--- src/rtl/btn_pkg.sv ---
// Shared types and default timing constants for the button press decoder.
package btn_pkg;

    typedef enum logic [2:0] {
        IDLE,
        PRESS1,
        GAP,
        LONG,
        WAIT_REL
    } btn_state_t;

    // Defaults assume a 100 MHz clock.
    localparam int DEF_LONG_CYCLES   = 50_000_000;
    localparam int DEF_GAP_CYCLES    = 25_000_000;
    localparam int DEF_REPEAT_CYCLES = 10_000_000;

    function automatic int max3(input int a, input int b, input int c);
        int m;
        m = (a > b) ? a : b;
        return (m > c) ? m : c;
    endfunction

endpackage

--- src/rtl/btn_edge_detect.sv ---
// Registered edge detector: q is d delayed one cycle; rise/fall compare them.
module btn_edge_detect (
    input  logic clk,
    input  logic rst,
    input  logic d,
    output logic rise,
    output logic fall,
    output logic q
);

    logic d_q;
    logic d_d;

    // Next value of the delayed copy is simply the current input.
    always_comb begin
        d_d = d;
    end

    // Delay register; clears to 0 so a level held through reset reads as a rise.
    always_ff @(posedge clk or posedge rst) begin
        if (rst) d_q <= 1'b0;
        else     d_q <= d_d;
    end

    assign rise = d & ~d_q;
    assign fall = ~d & d_q;
    assign q    = d_q;

endmodule

--- src/rtl/btn_press_decoder.sv ---
// Classifies debounced button presses into short / double / long events and
// emits an auto-repeat pulse while a long press is held. All outputs registered.
module btn_press_decoder
    import btn_pkg::*;
#(
    parameter int LONG_CYCLES   = DEF_LONG_CYCLES,
    parameter int GAP_CYCLES    = DEF_GAP_CYCLES,
    parameter int REPEAT_CYCLES = DEF_REPEAT_CYCLES
) (
    input  logic clk,
    input  logic rst,
    input  logic btn_sync,
    output logic short_press,
    output logic double_press,
    output logic long_press,
    output logic rep_pulse,
    output logic busy
);

    localparam int CNT_W = $clog2(max3(LONG_CYCLES, GAP_CYCLES, REPEAT_CYCLES) + 1);

    localparam logic [CNT_W-1:0] LONG_LAST = CNT_W'(LONG_CYCLES - 1);
    localparam logic [CNT_W-1:0] GAP_LAST  = CNT_W'(GAP_CYCLES - 1);
    localparam logic [CNT_W-1:0] REP_LAST  = CNT_W'(REPEAT_CYCLES - 1);

    logic rise, fall, btn_q;

    btn_state_t       state_q, state_d;
    logic [CNT_W-1:0] timer_q, timer_d;
    logic             short_q, short_d;
    logic             double_q, double_d;
    logic             long_q, long_d;
    logic             rep_q, rep_d;

    btn_edge_detect u_edge (
        .clk  (clk),
        .rst  (rst),
        .d    (btn_sync),
        .rise (rise),
        .fall (fall),
        .q    (btn_q)
    );

    // Next-state, timer and pulse decode; fall/rise take priority over timeouts.
    always_comb begin
        state_d  = state_q;
        short_d  = 1'b0;
        double_d = 1'b0;
        long_d   = 1'b0;
        rep_d    = 1'b0;

        case (state_q)
            IDLE: begin
                if (rise) state_d = PRESS1;
            end
            PRESS1: begin
                if (fall) begin
                    state_d = GAP;
                end else if (btn_q && timer_q == LONG_LAST) begin
                    long_d  = 1'b1;
                    state_d = LONG;
                end
            end
            GAP: begin
                if (rise) begin
                    double_d = 1'b1;
                    state_d  = WAIT_REL;
                end else if (timer_q == GAP_LAST) begin
                    short_d = 1'b1;
                    state_d = IDLE;
                end
            end
            LONG: begin
                if (fall) begin
                    state_d = IDLE;
                end else if (timer_q == REP_LAST) begin
                    rep_d = 1'b1;
                end
            end
            WAIT_REL: begin
                if (fall) state_d = IDLE;
            end
            default: state_d = IDLE;
        endcase

        // Timer restarts on any state change or repeat tick, otherwise saturates.
        if (state_d != state_q || rep_d) begin
            timer_d = '0;
        end else if (timer_q != {CNT_W{1'b1}}) begin
            timer_d = timer_q + 1'b1;
        end else begin
            timer_d = timer_q;
        end
    end

    // State, timer and registered event pulses.
    always_ff @(posedge clk or posedge rst) begin
        if (rst) begin
            state_q  <= IDLE;
            timer_q  <= '0;
            short_q  <= 1'b0;
            double_q <= 1'b0;
            long_q   <= 1'b0;
            rep_q    <= 1'b0;
        end else begin
            state_q  <= state_d;
            timer_q  <= timer_d;
            short_q  <= short_d;
            double_q <= double_d;
            long_q   <= long_d;
            rep_q    <= rep_d;
        end
    end

    assign short_press  = short_q;
    assign double_press = double_q;
    assign long_press   = long_q;
    assign rep_pulse    = rep_q;
    assign busy         = (state_q != IDLE);

endmodule

--- config.mk ---
export PLATFORM = ihp-sg13g2
export DESIGN_NAME = btn_press_decoder
export DESIGN_NICKNAME = d
export VERILOG_FILES = /design/src/rtl/btn_pkg.sv /design/src/rtl/btn_edge_detect.sv /design/src/rtl/btn_press_decoder.sv
export SDC_FILE = /design/constraint.sdc
export NUM_CORES = 1
export LEC_CHECK = 0
export ABC_AREA = 1
export ABC_CLOCK_PERIOD_IN_PS = 5200
export BUFFER_PORTS_ARGS = -buffer_cell sg13g2_buf_2
export CORE_MARGIN = 30
export CORE_UTILIZATION = 64
export DETAILED_ROUTE_END_ITERATION = 7
export PLACE_DENSITY_LB_ADDON = 0.1
export SLEW_MARGIN = 5
export SYNTH_ARGS = -nofsm -noshare
export SYNTH_HDL_FRONTEND = slang
export SYNTH_SLANG_ARGS = --single-unit
--- constraint.sdc ---
create_clock -name clk -period 5.2 [get_ports clk]
set_input_delay 0.26 -clock clk [delete_from_list [all_inputs] [get_ports clk]]
set_output_delay 0.26 -clock clk [all_outputs]
set_load 0.005 [all_outputs]
==> impl_metrics.ini, run 1 <==
[pwr]
leakagePower_nw = 97.6
powerDensity_nw_per_um2 = 174
vdd_drop_max_mv = 1.31

[outcome]
run_status = complete, no violations

[placed_design]
post-dp-hpwl_um = 3880
port_buffers = 7
dpl.cell_count = 215
place_congestion = 0.495
pre_cts_slack_ps = 2910
dpl_cell_area_sq_um = 3300

[yosys]
synth_area_leader_cell = dfrbpq_1
synth_cells = 203
netlist.area_leader.share_pct = 51.3
synth_mux_area_share_pct = 0
synth_xor_area_share_pct = 4.92
synth-seq-area-share_pct = 51.3
ys_ff_latch = 34
yosys-top-cells-area = dfrbpq_1, nand2_1, a21oi_2
syn_nets = 206
synth_warnings = 1
avgSynthCellArea_sq_um = 16.0
syn_area_sq_um = 3240
synth_comb_area_leader = simple AND/OR/NAND/NOR gates
synth_compound_area_share_pct = 9.40
synth_cell_type_count = 26
yosys.area_share.simple_pct = 27.6

[routing]
drt_wl_total_um = 4960
ant_nets = 0
drt-initial-drc-count = 71
route.vias.total = 1429
dr.pass1.iters = 4
wl_per_cell_um = 21.5
routed_via_density = 6.21
drc = 0

[timing]
rsz0062_at_grt = no
period_share_pct = 45.2
setup_viol = 0
fmax_mhz = 425
relSlewSlack_pct = 88.2
layout_setup_ws_ps = 2850
slew_violations = 0
tightest_slew_ps = 297
fin_skew_ps = 3.40
finalCriticalPeriod_ps = 2350
hold_ws_ps = 134
finalSetupTns_ps = 0
hold_viol_final = 0
drv_fanout = 0

[critical_path]
worstPathMaxFanout = 8
crit_path_frequent_cell = nor3_2
r2r_start = timer_q[0]
setup.worst_path.start_class = flip-flop
end_kind = flip-flop
crit_path_start = timer_q[0]
required_ps = 5300
path_cells = nand2_2 -> nor3_2 -> nand4_1 -> nor3_2 -> nand4_1 -> nor3_2 -> nand3_1 -> nor2_2 -> nand3_1 -> buf_1 -> buf_1 -> a21oi_2
critPathSlowestCell = nand4_1
arrival_ps = 2450
slowest_delay_ps = 260
worstSetupPathType = flip-flop to flip-flop

[cells_and_area]
fin_area_sq_um = 3460
fin_cells = 230
syn_to_final_growth_pct = 6.71
nets = 229
layout_common_cells = dfrbpq_1, nand2_1, inv_1, nor2_1, nand3_1
antenna_cells = 0
drive_gt1_share_pct = 14.3
final_common_cell = dfrbpq_1

[floorplan]
initial_core_util_pct = 67.6
fp.dieW_um = 131
die_area_sq_um = 17200
rows = 18
taps = 0
core_area_sq_um = 4800
fp.dieH_um = 131
io_pins = 8

[clocking]
cts_setup_buffers = 0
cts_buffers = 9
path_clk_slew_ps = 40
cts_tree = done
htreeDepth = 3
cts.sinks = 34
cts_root_buf = buf_4
cts_resized = 0
ctsLongestPathBuffers = 2
cts_hold_buf = 0
clk_latency_ps = 220

[global_route]
overflow = 0
grt_pass1_wl_um = 8160
grt_antenna_before_repair = 0
grt_pass1_vias = 1379
grt_max_degree = 9
track_usage_pct = 4.18

[job]
max_cap_violations = 0

[hold_path]
min_path_type = input port to flip-flop
hold_start = btn_sync
worst paths after layout:
kind                                to  slack, ps  depth (start not counted)
setup reg to reg           timer_q[16]       2850                         12
hold / removal                u_edge.q        130                          1
hold reg to reg              rep_pulse        340                          1
max in group asynchronous  timer_q[18]       4320                          4
setup / recovery           timer_q[16]       2850                         12
min in group asynchronous   timer_q[2]        370                          2
critical path, delay by kind of cell, from the launching register on:
kind | cells | cell delay [ps]
simple gates | 9 | 1510
buf+inv | 2 | 400
flops | 1 | 210
compound gates | 1 | 90
registers in the layout (all words and copies together) (netlist names):
| name | flops |
|---|---|
| timer_q | 26 |
| rep_pulse | 1 |
| long_press | 1 |
| u_edge.q | 1 |
| short_press | 1 |
| state_q | 3 |
| double_press | 1 |
report_power, final:
group          total (mW)  internal, mW  switching (mW)
Clock               0.127        0.0667          0.0607
Combinational      0.0842        0.0275          0.0567
Sequential          0.392         0.381          0.0107
Total               0.603         0.475           0.128
Yosys cell counts, drive strengths merged:
library cell / count
nor3: 7
xnor2: 8
xor2: 3
nand3b: 2
and2: 1
o21ai: 7
a21oi: 19
nor2: 15
nand2: 35
inv: 26
nand4: 10
dfrbpq: 34
nand3: 13
or2: 1
a221oi: 1
buf: 4
nor2b: 5
nor4: 7
nand2b: 5
metrics by stage:
step | utilization, % | power, mW
6_report | 72.1 | 0.603
5_1_grt | 72.1 | 0.629
4_1_cts | 72.1 | 0.606
3_5_place_dp | 68.7 | 0.480
3_3_place_gp | 68.7 | 0.476
2_1_floorplan | - | 0.454
logic make-up after synthesis:
family,count (synthesis)
AOI/OAI and AO/OA,27
xor gates and xnor gates,11
buffers and inverters,30
DFF,34
and+or+nand+nor,101
per-layer routing:
metal	up-vias	GRT usage [%]	routed length [um]
Metal4	0	0	187
Metal5	-	0	0
Metal1	750	-	-
Metal3	39	6.76	2250
Metal2	640	10.4	2520
area by class of cell:
type,count,area [sq um]
flip-flops and latches,34,1670
fillers,235,1340
clock inverters,6,32.7
multi-input cells,139,1360
inverters,26,143
clock buffers,9,131
repair buffers,16,129
(Power assumes the default switching activity.)
==> run 2, diff against run 1 <==
ABC_AREA = 0   (was 1)
ABC_CLOCK_PERIOD_IN_PS = 2000   (was 5200)
CORE_ASPECT_RATIO = 1.4   (was not set)
CORE_UTILIZATION = 55   (was 64)
clock period = 2 ns   (was 5.2 ns; I/O delays follow)
==> impl_metrics.ini, run 2 <==
[critical_path]
worstSetupPathType = flip-flop to flip-flop
worstPathMaxFanout = 8
required_ps = 2100
r2r_start = timer_q[14]
end_kind = flip-flop
cp-endpoint = timer_q[22]
r2r_setup_slack_ps = 390
reg2reg_to = timer_q[22]
setup.worst_path.start_class = flip-flop
crit_path_start = timer_q[14]
arrival_ps = 1710
reg2reg_depth = 7

[floorplan]
taps = 0
die_area_sq_um = 19600
fp.dieH_um = 154
fp.dieW_um = 127
core_area_sq_um = 6050
rows = 24
io_pins = 8
initial_core_util_pct = 57.7

[yosys]
avgSynthCellArea_sq_um = 16.1
netlist.area_leader.share_pct = 47.7
synth-seq-area-share_pct = 47.7
yosysMostFrequentCell = dfrbpq_1
synthFlopType = dfrbpq_1
synth_area_leader_cell = dfrbpq_1
synth_warnings = 1
synth_cells = 217
syn_area_sq_um = 3490
synth_cell_type_count = 29
yosys-top-cells-area = dfrbpq_1, nor3_1, nand4_1
yosys-top-cells-count = dfrbpq_1, nor3_1, nor2_1
ys_ff_latch = 34
syn_nets = 220

[clocking]
htreeDepth = 3
cts.sinks = 34
path_clk_slew_ps = 40
cts_root_buf = buf_4
cts_buffers = 9
cts_setup_buffers = 0
cts_tree = done
clk_latency_ps = 220
cts_resized = 0
ctsLongestPathBuffers = 2
cts_hold_buf = 1

[routing]
ant_nets = 0
dr.pass1.iters = 4
route.vias.total = 1644
drt-initial-drc-count = 133
drc = 0
drt_wl_total_um = 5930
wl_per_cell_um = 24.1
routed_via_density = 6.68

[pwr]
seq_power_share_pct = 66.0
leakagePower_nw = 156
powerDensity_nw_per_um2 = 425
p_int_mw = 1.27
vdd_drop_max_mv = 3.92
p_sw_uw = 314
sw_frac_of_total_pct = 19.8
combPwrFrac_pct = 12.9
pwr-share-clk_pct = 21.0

[cells_and_area]
fill_cells = 340
final-seq-area_sq_um = 1670
final_common_cell = dfrbpq_1
regMostFlops = timer_q
fin_area_sq_um = 3720
drive_gt1_share_pct = 8.94
antenna_cells = 0
nets = 245
syn_to_final_growth_pct = 6.65
largest_register_ff_count = 26
layout_common_cells = dfrbpq_1, nor3_1, nor2_1, buf_1
multi_input_area_sq_um = 1640
fin_util_pct = 61.5
reg_top3 = timer_q: 26 flops, state_q: 3 flops

[global_route]
busiest_layer = Metal2
grt_antenna_before_repair = 0
track_usage_pct = 4.42
grtUsagemetal2_pct = 12.4
overflow = 0
use_metal4_pct = 0
grt_pass1_wl_um = 9710
grt_pass1_vias = 1617
grt_max_degree = 9
metal3_usage_pct = 5.99

[timing]
hold_viol_final = 0
tightest_slew_ps = 359
rsz0062_at_grt = no
relSlewSlack_pct = 85.7
fmax_mhz = 621
drv_fanout = 0
setup_viol = 0
finalCriticalPeriod_ps = 1610
finalSetupTns_ps = 0
slew_violations = 0
period_share_pct = 80.5
fin_skew_ps = 5.54

[placed_design]
post-dp-hpwl_um = 4590
port_buffers = 7
dpl_cell_area_sq_um = 3540
place_congestion = 0.461

[hold_path]
min_path_type = input port to asynchronous set/reset pin

[outcome]
run_status = complete, no violations

[job]
max_cap_violations = 0
## run 2: cell types whose count changed after synthesis, moves of 5 or more
cell     before  now
nand2_1      33    9
nor3_1        4   23
inv_1        25    9
a21oi_2      10    1
or2_1         1    8
a21o_1        0    6
a21oi_1       9   15
and4_1        0    5
nand3_1      13    8
## run 2: metal layers
metal   wire length, um  vias to the layer above  part of all wire [%]
Metal5                0                        -                     0
Metal4              409                        0                   6.9
Metal3             2260                       64                    38
Metal2             3260                      714                    55
Metal1                -                      866                     -
## run 2: worst max-delay path: stages (launching register included)
cell and delay (ps):
dfrbpq_1 250, and4_1 240, nand4_1 130, or4_1 250, o21ai_1 120, buf_1 210
buf_1 200, nor3_1 80
## run 2: cell families after synthesis
logic type | count (synthesis) | share of synthesized area (%)
simple gates | 122 | 33.9
xor+xnor | 9 | 3.74
buf+inv | 20 | 5.30
flops | 34 | 47.7
compound gates | 32 | 9.30
## run 2: worst min path at each step
stage	startpoint	slack, ps	to	cells after the start
2_1_floorplan	btn_sync	130	u_edge.q	0
3_3_place_gp	btn_sync	210	u_edge.q	1
3_5_place_dp	btn_sync	210	u_edge.q	1
4_1_cts	rst	160	timer_q[3]	2
5_1_grt	rst	170	timer_q[3]	2
6_report	rst	170	timer_q[3]	2
## run 2: final cells by class
cell class                      count  share of cell area (%)
Multi-Input combinational cell    163                    44.1
Sequential cell                    34                    44.7
Inverter                            9                    1.32
Clock inverter                      6                   0.877
Timing Repair Buffer               25                    5.51
Clock buffer                        9                    3.51
## run 2: power by group through the flow
stage	registers (mW)	clock network [mW]	logic, mW
2_1_floorplan	1.04	0	0.159
3_3_place_gp	1.05	0	0.197
3_5_place_dp	1.06	0	0.202
4_1_cts	1.04	0.344	0.205
5_1_grt	1.05	0.368	0.230
6_report	1.04	0.333	0.205
## run 2: stage by stage
step	instances	total power, mW	setup slack [ps]	hold WS (ps)
floorplan	217	1.20	704	132
detailed placement	230	1.26	430	210
CTS	246	1.59	394	162
finish	246	1.58	391	171
global placement	230	1.25	432	209
global route	246	1.65	271	166
